File: src/rtl/multi_cycle_ctrl.sv
// multi_cycle_ctrl: FSM controller for a multi-cycle MIPS-subset datapath
// (addu/subu/ori/lw/sw/beq/j/lui). Each instruction walks fetch, decode,
// execute, memory and writeback steps. Memory accesses stall on a ready
// handshake with an optional timeout. Retired instructions are counted.
//
// Ports:
//   clk        clock, rising edge
//   rst_n      synchronous reset, active low
//   OpCode     IR[31:26]
//   funct      IR[5:0]
//   zero       ALU zero flag; the datapath gates PCWrCond with it
//   mem_ready  memory port completes the current MemR/MemW access
//   PCWr, PCWrCond, IorD, IRWr, MemR, MemW, RegW, RegDst, Mem2R, Alusrc,
//   ExtOp[1:0], Aluctrl[3:0], NPCop[1:0]   datapath strobes
//   instr_cnt  retired-instruction count, wraps
//   err        sticky fault (illegal opcode or memory timeout)
module multi_cycle_ctrl #(
    parameter int unsigned TIMEOUT_CYC = 255,
    parameter int unsigned CNT_W       = 32
) (
    input  logic             clk,
    input  logic             rst_n,
    input  logic [5:0]       OpCode,
    input  logic [5:0]       funct,
    input  logic             zero,
    input  logic             mem_ready,
    output logic             PCWr,
    output logic             PCWrCond,
    output logic             IorD,
    output logic             IRWr,
    output logic             MemR,
    output logic             MemW,
    output logic             RegW,
    output logic             RegDst,
    output logic             Mem2R,
    output logic             Alusrc,
    output logic [1:0]       ExtOp,
    output logic [3:0]       Aluctrl,
    output logic [1:0]       NPCop,
    output logic [CNT_W-1:0] instr_cnt,
    output logic             err
);

    localparam int unsigned WaitW    = (TIMEOUT_CYC > 1) ? $clog2(TIMEOUT_CYC) : 1;
    localparam int unsigned WaitLast = (TIMEOUT_CYC == 0) ? 0 : TIMEOUT_CYC - 1;
    localparam logic [WaitW-1:0] WaitLastV = WaitW'(WaitLast);

    localparam logic [3:0] AluAdd = 4'b0000;
    localparam logic [3:0] AluSub = 4'b0100;
    localparam logic [3:0] AluOr  = 4'b0101;

    typedef enum logic [2:0] {
        StIf  = 3'd0,
        StId  = 3'd1,
        StEx  = 3'd2,
        StMem = 3'd3,
        StWb  = 3'd4,
        StErr = 3'd5
    } state_e;

    state_e             state_q, state_d;
    logic [WaitW-1:0]   wait_q, wait_d;
    logic [CNT_W-1:0]   cnt_q;
    logic               retire;
    logic               waiting;
    logic               timeout_hit;

    // The branch decision is taken in the datapath, not here.
    logic unused_zero;
    assign unused_zero = zero;

    // Instruction decode from the held IR fields.
    logic is_addu, is_subu, is_ori, is_lw, is_sw, is_beq, is_j, is_lui, legal;
    always_comb begin
        is_addu = (OpCode == 6'h00) && (funct == 6'h21);
        is_subu = (OpCode == 6'h00) && (funct == 6'h23);
        is_ori  = (OpCode == 6'h0D);
        is_lw   = (OpCode == 6'h23);
        is_sw   = (OpCode == 6'h2B);
        is_beq  = (OpCode == 6'h04);
        is_j    = (OpCode == 6'h02);
        is_lui  = (OpCode == 6'h0F);
        legal   = is_addu | is_subu | is_ori | is_lw | is_sw | is_beq | is_j | is_lui;
    end

    assign waiting     = ((state_q == StIf) || (state_q == StMem)) && !mem_ready;
    // Fires on the TIMEOUT_CYC-th consecutive not-ready cycle.
    assign timeout_hit = (TIMEOUT_CYC != 0) && waiting && (wait_q == WaitLastV);

    // State register
    always_ff @(posedge clk) begin
        if (!rst_n) begin
            state_q <= StIf;
            wait_q  <= '0;
            cnt_q   <= '0;
        end else begin
            state_q <= state_d;
            wait_q  <= wait_d;
            if (retire) begin
                cnt_q <= cnt_q + 1'b1;
            end
        end
    end

    // Next-state logic
    always_comb begin
        state_d = state_q;
        retire  = 1'b0;
        unique case (state_q)
            StIf: begin
                if (mem_ready) begin
                    state_d = StId;
                end else if (timeout_hit) begin
                    state_d = StErr;
                end
            end
            StId: begin
                if (is_j) begin
                    state_d = StIf;
                    retire  = 1'b1;
                end else if (!legal) begin
                    state_d = StErr;
                end else begin
                    state_d = StEx;
                end
            end
            StEx: begin
                if (is_beq) begin
                    state_d = StIf;
                    retire  = 1'b1;
                end else if (is_lw || is_sw) begin
                    state_d = StMem;
                end else begin
                    state_d = StWb;
                end
            end
            StMem: begin
                if (mem_ready) begin
                    if (is_lw) begin
                        state_d = StWb;
                    end else begin
                        state_d = StIf;
                        retire  = 1'b1;
                    end
                end else if (timeout_hit) begin
                    state_d = StErr;
                end
            end
            StWb: begin
                state_d = StIf;
                retire  = 1'b1;
            end
            StErr: state_d = StErr;
            default: state_d = StErr;
        endcase
        // Stall counter only survives while parked in the same stalled state.
        wait_d = (waiting && (state_d == state_q)) ? wait_q + 1'b1 : '0;
    end

    // Output logic; every strobe is held low while reset is asserted.
    always_comb begin
        PCWr     = 1'b0;
        PCWrCond = 1'b0;
        IorD     = 1'b0;
        IRWr     = 1'b0;
        MemR     = 1'b0;
        MemW     = 1'b0;
        RegW     = 1'b0;
        RegDst   = 1'b0;
        Mem2R    = 1'b0;
        Alusrc   = 1'b0;
        ExtOp    = 2'b00;
        Aluctrl  = AluAdd;
        NPCop    = 2'b00;
        if (rst_n) begin
            unique case (state_q)
                StIf: begin
                    MemR = 1'b1;
                    if (mem_ready) begin
                        IRWr = 1'b1;
                        PCWr = 1'b1;
                    end
                end
                StId: begin
                    if (is_j) begin
                        PCWr  = 1'b1;
                        NPCop = 2'b01;
                    end
                end
                StEx: begin
                    if (is_subu || is_beq) begin
                        Aluctrl = AluSub;
                    end else if (is_ori || is_lui) begin
                        Aluctrl = AluOr;
                    end
                    Alusrc = is_ori | is_lw | is_sw | is_lui;
                    if (is_lw || is_sw || is_beq) begin
                        ExtOp = 2'b01;
                    end else if (is_lui) begin
                        ExtOp = 2'b10;
                    end
                    if (is_beq) begin
                        PCWrCond = 1'b1;
                        NPCop    = 2'b10;
                    end
                end
                StMem: begin
                    IorD = 1'b1;
                    MemR = is_lw;
                    MemW = is_sw;
                end
                StWb: begin
                    RegW   = 1'b1;
                    RegDst = is_ori | is_lw | is_lui;
                    Mem2R  = is_lw;
                end
                default: ;
            endcase
        end
    end

    assign instr_cnt = cnt_q;
    assign err       = (state_q == StErr);

endmodule

File: config.mk
export PLATFORM = asap7
export DESIGN_NAME = multi_cycle_ctrl
export DESIGN_NICKNAME = d
export VERILOG_FILES = /design/src/rtl/multi_cycle_ctrl.sv
export SDC_FILE = /design/constraint.sdc
export NUM_CORES = 1
export LEC_CHECK = 0
export CAP_MARGIN = 40
export CORE_MARGIN = 1
export CORE_UTILIZATION = 63
export CORNER = BC
export DETAILED_ROUTE_END_ITERATION = 6
export DONT_BUFFER_PORTS = 1
export PLACE_DENSITY_LB_ADDON = 0.15
export SLEW_MARGIN = 25
export SYNTH_ARGS = -nofsm -noshare
export SYNTH_HDL_FRONTEND = slang
export SYNTH_SLANG_ARGS = --single-unit
File: constraint.sdc
# times in ps, capacitances in fF
create_clock -name clk -period 358 [get_ports clk]
set_input_delay 35.8 -clock clk [delete_from_list [all_inputs] [get_ports clk]]
set_output_delay 35.8 -clock clk [all_outputs]
set_load 0.5 [all_outputs]
# Word-level counts from Yosys, hierarchy flattened
# Index checks and enable logic that the tools add are counted.
# Widths: inputs -> output; s select.
[totals]
out_inout_bits = 51
reg_bits = 43
in_bits = 16
elab_cells = 92
[op_classes]
muxes = 47
add_sub_neg = 2
bitwise = 11
n_eq_ne = 15
n_reduce_logical = 14
[op_table]
columns = ["cell", "n"]
rows = [
  ["$mux 3", 12],
  ["$add 32x1->32 const B", 1],
  ["$eq 6x6->1 const B", 4],
  ["$mux 1", 24],
  ["$pmux 3 s5", 1],
  ["$eq 6x4->1 const B", 2],
  ["$mux 2", 6],
  ["$or 1x1->1", 11],
  ["$add 8x1->8 const B", 1],
  ["$eq 8x8->1 const B", 1],
  ["$eq 3x2->1 const B", 2],
  ["$eq 3x3->1 const B", 2],
  ["$eq 6x2->1 const B", 1],
  ["$eq 6x3->1 const B", 1],
  ["$logic_not 6->1", 1],
  ["$logic_and 1x1->1", 5],
  ["$logic_or 1x1->1", 5],
  ["$pmux 1 s2", 2],
  ["$pmux 1 s4", 1],
  ["$pmux 2 s2", 1],
  ["$eq 3x1->1 const B", 1],
  ["$eq 3x3->1", 1],
  ["$logic_not 3->1", 1],
  ["$reduce_and 2->1", 1],
  ["$logic_not 1->1", 1],
]

# Logic depth before layout (Yosys ltp)
# Gate-level depths: netlist of run 1.
[logic_depth]
ltp_word = 15
ltp_mapped = 9
ltp_nobuf = 6

# Worst setup path after synthesis of run 1
# OpenSTA, ideal clock, no wires.
[synth_timing]
path_type = "register to register"
from = "register cnt_q[9], in the netlist instr_cnt[9]"
to = "register cnt_q[27], in the netlist instr_cnt[27]"
t_required_ps = 351.0
slack_ps = 86.9
n_path_buf = 2
setup_ps = 7.0
synth_period_minus_slack_ps = 271.1
path_stages_with_launch = 9
arrival_ps = 264.0
cell_sequence = "DFFHQNx1 -> OR5x1 -> OR5x1 -> OR5x1 -> BUFx3 -> OR3x1 -> BUFx6f -> OR4x1 -> AO21x2"
[synth_between]
elab_chain_len = 1
[synth_rtl]
columns = ["item", "line", "rtl"]
rows = [
  ["from (decl)", "63", "logic [CNT_W-1:0] cnt_q;"],
  ["from (signal assigned)", "100", "cnt_q <= cnt_q + 1'b1;"],
  ["$add 32x1->32", "100", ""],
]
# No other way between the ends.
# A chain may end at the register's enable or synchronous reset.

# Worst setup path in the final report of run 1
[layout_timing]
from = "register cnt_q[8], in the netlist instr_cnt[8]"
to = "register cnt_q[27], in the netlist instr_cnt[27]"
# Same word-level chain as after synthesis.

==> results_dict.tcl, run 1 <==
set metrics [dict create \
    final_antenna_net_count 0 \
    worstPathCellList "OR5x1 -> OR5x1 -> OR5x1 -> OR3x1 -> OR4x1 -> AO21x2" \
    postSynthAreaPerCell_um2 0.117 \
    max_stage_delay_ps 57 \
    switching_share_pct 24.6 \
    drt_wl_total_um 698 \
    io_pins 67 \
    grt_pass1_wl_um 1160 \
    end_kind "flop" \
    clockRootBuffer "BUFx2" \
    dpl.cell_count 369 \
    yosysSeqAreaShare_pct 32.5 \
    final_cell_mix "INVx1, DFFHQNx1, AND3x1, AND2x2" \
    hold_viol 0 \
    setup_viol 0 \
    crit_slowest_cell "DFFHQNx1" \
    gr-total-overflow 0 \
    p_int_uw 267 \
    die_x_um 9.83 \
    maxSlewViolCount 0 \
    worstMarginPinSlew_ps 103 \
    cts.sinks 43 \
    design.die.area_um2 96.6 \
    power.share.combinational_pct 10.0 \
    firstDrtPassIters 4 \
    fin_cells 378 \
    crit_family "simple AND/OR/NAND/NOR gates" \
    ys_seq_elements 43 \
    initialDrtViolationCount 64 \
    areaGrowthSynthToFinish_pct 3.21 \
    rows 28 \
    path_clk_slew_ps 30 \
    clock_skew_ps 3.79 \
    dp_hpwl_um 513 \
    arrival_ps 335 \
    seqPwrFrac_pct 53.0 \
    clkPwrFrac_pct 37.0 \
    start_util_pct 65.6 \
    drv_cap 0 \
    layout_commonest_cell "INVx1" \
    critPathMostFrequentCell "OR5x1" \
    p_leak_nw 24.3 \
    cp.required_ps 398 \
    finalSetupTns_ps 0 \
    path_class "flop to flop" \
    grt_max_degree 33 \
    htreeDepth 2 \
    ys_top_cells_by_area "DFFHQNx1, INVx1, AND3x1" \
    core_um2 58.8 \
    post-cts-setup-buffer-count 0 \
    critPathBufInv 0 \
    io_buffers 0 \
    clkLatencyLatePin_ps 40 \
    die_h_um 9.83 \
    status "complete, no violations" \
    cts_tree "built" \
    wl_m2_um 257 \
    cts_buffer_depth 2 \
    syn_inst 331 \
    p_switching_uw 87.1 \
    layout-drive-gt1-share_pct 24.5 \
    maxSlewHeadroom_pct 67.8 \
    ys_warn_count 1 \
    finalCritPeriodShare_pct 82.3 \
    m3_length_um 337 \
    yosysTopAreaCell "DFFHQNx1" \
    power_density_nw_per_um2 8880 \
    grt_usage_pct 8.86 \
    first_global_vias 2667 \
    drc 0 \
    cp_max_fo 7 \
    num_vias 2844 \
    wl_per_cell_um 1.85 \
    vias_per_cell 7.52 \
    peakVddDrop_v 0.00277 \
    fin_nets 337 \
    rsz0062_at_grt "no" \
    place_congestion 0.543 \
    cp-start-kind "flop" \
    ys_types 31 \
    synth_top_area_share_pct 32.5 \
    numCtsBuffers 5 \
    min_period_ps 295 \
    wl_m4_um 73 \
    antenna_cells 0 \
    hold_path.class "primary input to flop" \
    syn_area_um2 38.6 \
    fmax_ghz 3.39 \
]
what timing repair did:
item	4_1_cts	5_1_grt
endpoints found under the hold margin	20	0
hold buffers	1	0
setup endpoints to repair	0	0
gates resized for setup	0	0
flip-flops by register name, summed over array words and instances, names as in the netlist:
signal	count
wait_q	8
state_q	3
instr_cnt	32
synth_stat cells, drive strengths merged:
| master | count |
|---|---|
| NOR3 | 1 |
| XOR2 | 3 |
| XNOR2 | 3 |
| NOR2 | 13 |
| OA221 | 1 |
| AND5 | 4 |
| INV | 55 |
| DFFHQN | 43 |
| AND3 | 27 |
| AND2 | 21 |
| TIELO | 1 |
| OAI21 | 7 |
| OR2 | 9 |
| OA31 | 5 |
| AOI22 | 2 |
| OR4 | 15 |
| NAND2 | 9 |
| OA21 | 15 |
| AO21 | 19 |
| OR5 | 9 |
| AO32 | 1 |
| NAND3 | 1 |
| OA211 | 12 |
| AND4 | 9 |
| AOI211 | 2 |
| OR3 | 18 |
| AOI21 | 7 |
| BUF | 19 |
power groups by stage:
stage                     registers (mW)  logic [mW]  clock network [mW]
after detailed placement           0.195      0.0336                   0
after floorplan                    0.192      0.0385                   0
after CTS                          0.188      0.0354               0.132
after global routing               0.188      0.0371               0.137
final                              0.188      0.0354               0.131
after global placement             0.195      0.0334                   0
metrics by stage:
step	total power, mW	setup slack, ps	util [%]	cell area, um^2	hold WS (ps)
global placement	0.228	65.2	65.9	38.7	39.6
finish	0.354	63.2	67.8	39.8	6.73
detailed placement	0.228	64.4	65.9	38.7	39.3
floorplan	0.231	86.9	-	38.6	37.1
global route	0.361	56.3	67.8	39.8	4.10
CTS	0.355	64.5	67.8	39.8	5.28
layer usage:
layer	vias up	GRT usage, %	share of wire (%)
M1	1125	-	-
M2	1501	18.9	37
M3	181	17.8	48
M4	37	4.00	10
M5	0	2.47	4.2
M6	0	0	0
M7	-	0	0
cell type report:
cell class,count,area (um^2)
sequential,43,12.5
tap,56,1.63
timing repair buffer,1,0.0729
fill,349,19.0
clock buffer,8,1.04
tie,2,0.0875
multi-input combinational,213,22.1
inverter,55,2.41
worst register-to-register path, stage delays in order, from the launching register on:
cell and delay (ps):
DFFHQNx1 57, OR5x1 43, OR5x1 49, OR5x1 52
OR3x1 45, OR4x1 32, AO21x2 18
cell families (layout without fill, tap and decap cells):
family,count (synthesis),count (layout),synth area share (%)
simple gates,136,136,33.1
other cells,1,2,0.113
buf+inv,74,64,10.2
compound gates,71,71,21.6
flops,43,43,32.5
xor+xnor,6,6,2.49
worst paths after layout:
check / depth (start not counted) / from / slack [ps] / to
worst max-delay path: 6 / instr_cnt[8] / 63 / instr_cnt[27]
worst min-delay path: 2 / rst_n / 7 / state_q[0]
worst max register to register: 6 / instr_cnt[8] / 63 / instr_cnt[27]
worst min register to register: 1 / instr_cnt[16] / 41 / instr_cnt[16]
No activity file was read; power rests on OpenSTA's default activity.
==> inputs of run 2 (changes only) <==
ABC_AREA = 1   (was not set)
CORE_UTILIZATION = 57   (was 63)
clock period = 240 ps   (was 358 ps; I/O delays follow)
==> run 2 against run 1 <==
Register-to-register slack lost 45 ps. Cell count grew 22%. Highest routed layer unchanged. Hold slack gained 2.3 ps. Via count grew 6.5%. Combinational power grew to 3.5 times the previous value. Critical path type unchanged. Worst setup slack lost 45 ps. Die area grew 24%. Non-clock buffer count grew 5. Routed wire length grew 6.9%. Critical path depth grew 3. Sequential share of layout area shrank 4.9 points.
==> results_dict.tcl, run 2 <==
set metrics [dict create \
    worstPathCellList "INVx2 -> AND3x1 -> AOI21x1 -> NAND2x2 -> INVx2 -> NAND2x2 -> BUFx3 -> OAI21x1 -> AOI21x1" \
    r2r-end "instr_cnt[19]" \
    maxSlewViolCount 0 \
    synth_commonest_cells "INVx1, NOR2x1, NAND2x1, DFFHQNx1, AOI21x1" \
    end_kind "flop" \
    areaGrowthSynthToFinish_pct 4.01 \
    final_cell_area_um2 47.2 \
    io_buffers 0 \
    die_x_um 10.9 \
    hold_depth 4 \
    setup_viol 0 \
    io_pins 67 \
    power_density_nw_per_um2 11400 \
    ys_top_cells_by_area "DFFHQNx1, NOR2x1, NAND2x1" \
    drc 0 \
    critPathBufInv 3 \
    hold_slack_ps 9.06 \
    hold_end "state_q[0]" \
    cts_buffer_depth 2 \
    power.share.combinational_pct 23.2 \
    rsz0062_at_grt "no" \
    max_stage_delay_ps 57 \
    worstMarginPinSlew_ps 85.7 \
    final_cell_mix "INVx1, NOR2x1, NAND2x1, DFFHQNx1, AOI21x1" \
    largest_reg_flops 32 \
    grt_max_degree 21 \
    switching_share_pct 33.1 \
    layout-drive-gt1-share_pct 22.9 \
    cp-start-kind "flop" \
    ys_types 31 \
    postSynthAreaPerCell_um2 0.115 \
    dpl-instance-area_um2 46.6 \
    synth_top_area_share_pct 27.6 \
    final_antenna_net_count 0 \
    ff2ff_path_depth 9 \
    wl_per_cell_um 1.62 \
    fmax_ghz 4.52 \
    p_switching_uw 178 \
    start_util_pct 59.3 \
    maxSlewHeadroom_pct 73.2 \
    synth_ff_type "DFFHQNx1" \
    ys_seq_elements 43 \
    reg2reg_slack_ps 19 \
    yosysTopAreaCell "DFFHQNx1" \
    drt_wl_total_um 746 \
    grt_pass1_wl_um 1290 \
    crit_slowest_cell "DFFHQNx1" \
    vias_per_cell 6.57 \
    rows 32 \
    min_period_ps 221 \
    ctsResizeCount 0 \
    clock_skew_ps 3.95 \
    status "complete, no violations" \
    core_um2 76.5 \
    dp_hpwl_um 596 \
    yosysMostFrequentCell "INVx1" \
    arrival_ps 249 \
    p_leak_nw 27.2 \
    htreeDepth 2 \
    rr_startpoint "state_q[2]" \
    fin_nets 413 \
    finalSetupTns_ps 0 \
    min_from "mem_ready" \
    p_int_uw 361 \
    antenna_cells 0 \
    layout_commonest_cell "INVx1" \
    ys_warn_count 1 \
    clockRootBuffer "BUFx2" \
    first_global_vias 2958 \
    hold_path.class "primary input to flop" \
    place_congestion 0.564 \
    design.die.area_um2 119 \
    synthArstFlopShare_pct 0 \
    numCtsBuffers 5 \
    syn_area_um2 45.4 \
    initialDrtViolationCount 57 \
    peakVddDrop_v 0.00259 \
    gr-total-overflow 0 \
    drv_cap 0 \
    clkLatencyLatePin_ps 40 \
    crit_family "simple AND/OR/NAND/NOR gates" \
    cp.required_ps 268 \
    syn_inst 395 \
    cts_tree "built" \
    cp_max_fo 9 \
    num_vias 3030 \
    path_class "flop to flop" \
    hold_viol 0 \
    clkPwrFrac_pct 23.1 \
    path_clk_slew_ps 28 \
    cts.sinks 43 \
    seqPwrFrac_pct 53.7 \
    die_h_um 10.9 \
    finalCritPeriodShare_pct 92.2 \
    grt_usage_pct 8.00 \
    yosysSeqAreaShare_pct 27.6 \
    firstDrtPassIters 3 \
]
run 2: cell count changes after synthesis, moves of 12 or more:
cell / delta
OR4x1: -13
AOI21x1: +23
OR3x1: -18
OAI21x1: +15
NAND2x1: +35
OA211x2: -12
NOR2x1: +32
run 2: timing repair:
action                    4_1_cts  5_1_grt
hold endpoints to repair       21        0
setup buffers                   0        0
hold buffers                    2        0
run 2: area by class of cell:
cell class	count	area [um^2]
inverter	72	3.30
clock buffer	6	0.437
multi-input combinational	267	28.4
tap	64	1.87
sequential	43	12.5
fill	453	29.3
tie	2	0.0875
timing repair buffer	6	0.496
clock inverter	1	0.0729
run 2: worst max-delay path by stage:
stage	start	end	slack (ps)	cells past startpoint
final	state_q[2]	instr_cnt[19]	19	9
after global routing	state_q[2]	instr_cnt[19]	9	9
after CTS	state_q[2]	instr_cnt[19]	16	9
after detailed placement	state_q[2]	instr_cnt[13]	19	10
after global placement	state_q[2]	instr_cnt[13]	20	10
after floorplan	state_q[2]	instr_cnt[1]	32	10
run 2: power by group through the flow:
stage | Clock [mW] | Combinational [mW] | Sequential (mW)
global placement | 0 | 0.122 | 0.300
finish | 0.124 | 0.125 | 0.289
detailed placement | 0 | 0.122 | 0.301
global route | 0.133 | 0.132 | 0.290
CTS | 0.127 | 0.126 | 0.290
floorplan | 0 | 0.121 | 0.300
run 2: worst min-delay path, stage by stage:
cell and delay (ps):
INVx1 6, AO21x1 15, AOI221x1 9, AOI21x1 7
run 2: cell families (layout without fill, tap and decap cells):
family	after synthesis	count (layout)	share of synthesized area, %
simple gates	181	181	40.5
buf+inv	84	85	9.67
compound gates	77	77	18.9
flops	43	43	27.6
xor+xnor	9	9	3.18
other cells	1	2	0.0963
run 2: per-layer routing:
layer  up-vias  track usage (%)  routed length (um)
M1        1240                -                   -
M2        1612             16.9                 279
M3         129             16.6                 369
M4          49             3.26                  63
M5           0             2.10                  34
M6           0                0                   0
M7           -                0                   0
run 2: per-stage QoR:
stage,power [mW],std cells,worst slack (ps),util [%]
after floorplan,0.421,396,32.5,-
after global placement,0.422,452,20.3,60.9
after detailed placement,0.423,452,18.9,60.9
after CTS,0.543,461,16.5,61.7
after global routing,0.555,461,8.60,61.7
final,0.539,461,18.7,61.7
==> inputs of run 3 (changes only) <==
CORE_UTILIZATION = 68   (was 57)
clock period = 280 ps   (was 240 ps; I/O delays follow)
==> run 3 against run 2 <==
Via count shrank 0.26%. Highest routed layer unchanged. Clock skew grew 0.41 ps. Critical endpoint is now instr_cnt[16]. Combinational power down 15%.
==> results_dict.tcl, run 3 (synthesized netlist as in run 2, its figures left out) <==
set metrics [dict create \
    ff2ff_path_depth 10 \
    first_global_vias 2892 \
    die_x_um 10.2 \
    drt_wl_total_um 722 \
    start_util_pct 71.6 \
    cts_tree "built" \
    dpl-instance-area_um2 46.2 \
    setup_viol 0 \
    vias_per_cell 6.67 \
    fin_nets 410 \
    cp-start-kind "flop" \
    rr_startpoint "state_q[2]" \
    clkPwrFrac_pct 27.9 \
    place_congestion 0.564 \
    reg2reg_slack_ps 40 \
    peakVddDrop_v 0.00318 \
    clock_skew_ps 4.36 \
    final_cell_area_um2 47.1 \
    p_leak_nw 27.2 \
    clkLatencyLatePin_ps 42 \
    finalPower_uw 491 \
    p_int_uw 331 \
    grt_max_degree 21 \
    final_cell_mix "INVx1, NOR2x1, NAND2x1, DFFHQNx1, AOI21x1" \
    io_pins 67 \
    hold_viol 0 \
    antenna_cells 0 \
    path_clk_slew_ps 32 \
    r2r-end "instr_cnt[16]" \
    hold_slack_ps 2.96 \
    clockRootBuffer "BUFx2" \
    cts.sinks 43 \
    cp_max_fo 15 \
    fin_cells 453 \
    die_h_um 10.2 \
    largest_reg_flops 32 \
    crit_end "instr_cnt[16]" \
    arrival_ps 271 \
    path_class "flop to flop" \
    dp_hpwl_um 580 \
    grt_pass1_wl_um 1220 \
    min_period_ps 240 \
    status "complete, no violations" \
    design.die.area_um2 103 \
    numCtsBuffers 5 \
    end_kind "flop" \
    layout_commonest_cell "INVx1" \
    dpl.cell_count 444 \
    drc 0 \
    post-cts-setup-buffer-count 0 \
    fin_ws_ps 40.1 \
    core_um2 63.4 \
    rsz0062_at_grt "no" \
    power_density_nw_per_um2 10400 \
    io_buffers 0 \
    areaGrowthSynthToFinish_pct 3.66 \
    firstDrtPassIters 4 \
    gr-total-overflow 0 \
    layout-drive-gt1-share_pct 22.5 \
    worstMarginPinSlew_ps 85.1 \
    hold_path.class "primary input to flop" \
    power.share.combinational_pct 21.5 \
    initialDrtViolationCount 38 \
    rows 29 \
    finalSetupTns_ps 0 \
    maxSlewViolCount 0 \
    seqPwrFrac_pct 50.6 \
    switching_share_pct 32.6 \
    grt_usage_pct 9.01 \
    cp.required_ps 311 \
    htreeDepth 2 \
    cp-startpoint "state_q[2]" \
    final_antenna_net_count 0 \
    maxSlewHeadroom_pct 73.4 \
    cts_buffer_depth 2 \
    ctsResizeCount 0 \
    p_switching_uw 160 \
    num_vias 3022 \
    drv_cap 0 \
    wl_per_cell_um 1.59 \
    fmax_ghz 4.17 \
    pre_cts_ws_ps 43.5 \
    utilization_pct 74.2 \
    finalCritPeriodShare_pct 85.7 \
]
[run 3: power by group through the flow]
| stage | registers [mW] | clock network [mW] | logic (mW) |
|---|---|---|---|
| floorplan | 0.257 | 0 | 0.104 |
| global placement | 0.257 | 0 | 0.102 |
| detailed placement | 0.258 | 0 | 0.103 |
| CTS | 0.248 | 0.138 | 0.106 |
| global route | 0.249 | 0.145 | 0.110 |
| finish | 0.248 | 0.137 | 0.106 |
[run 3: area by class of cell]
class	instances	area [um^2]
inverter	72	3.30
timing repair buffer	3	0.248
sequential	43	12.5
tap	58	1.69
clock buffer	6	0.598
clock inverter	2	0.175
tie	2	0.0875
fill	358	16.4
multi-input combinational	267	28.4
[run 3: critical path: stages, from the launching register on]
cell and delay, ps:
DFFHQNx1 58, INVx2 16, AND3x1 22, AOI21x1 10, NAND2x2 15, INVx2 9, NAND2x2 38, NAND2x1 22
NOR2x1 17, NAND2x1 9, AOI21x1 9
[run 3: metal layers]
metal / vias to the layer above / wire length, um / part of all wire, % / track usage, %
M1: 1235 / - / - / -
M2: 1583 / 254 / 35 / 18.4
M3: 154 / 349 / 48 / 18.9
M4: 50 / 74 / 10 / 3.55
M5: 0 / 43 / 6.0 / 2.85
M6: 0 / 0 / 0 / 0
M7: - / 0 / 0 / 0
[run 3: timing repair]
item / CTS / global route
endpoints found under the hold margin: 20 / 0
hold buffers: 1 / 0
endpoints found under the setup margin: 0 / 0
[run 3: how the worst min path moves through the flow]
stage | start | end | slack [ps] | depth (start not counted)
2_1_floorplan | instr_cnt[7] | instr_cnt[7] | 35 | 1
3_3_place_gp | rst_n | instr_cnt[5] | 30 | 2
3_5_place_dp | rst_n | instr_cnt[5] | 30 | 2
4_1_cts | mem_ready | state_q[0] | 2 | 4
5_1_grt | mem_ready | state_q[0] | 1 | 4
6_report | mem_ready | state_q[0] | 3 | 4
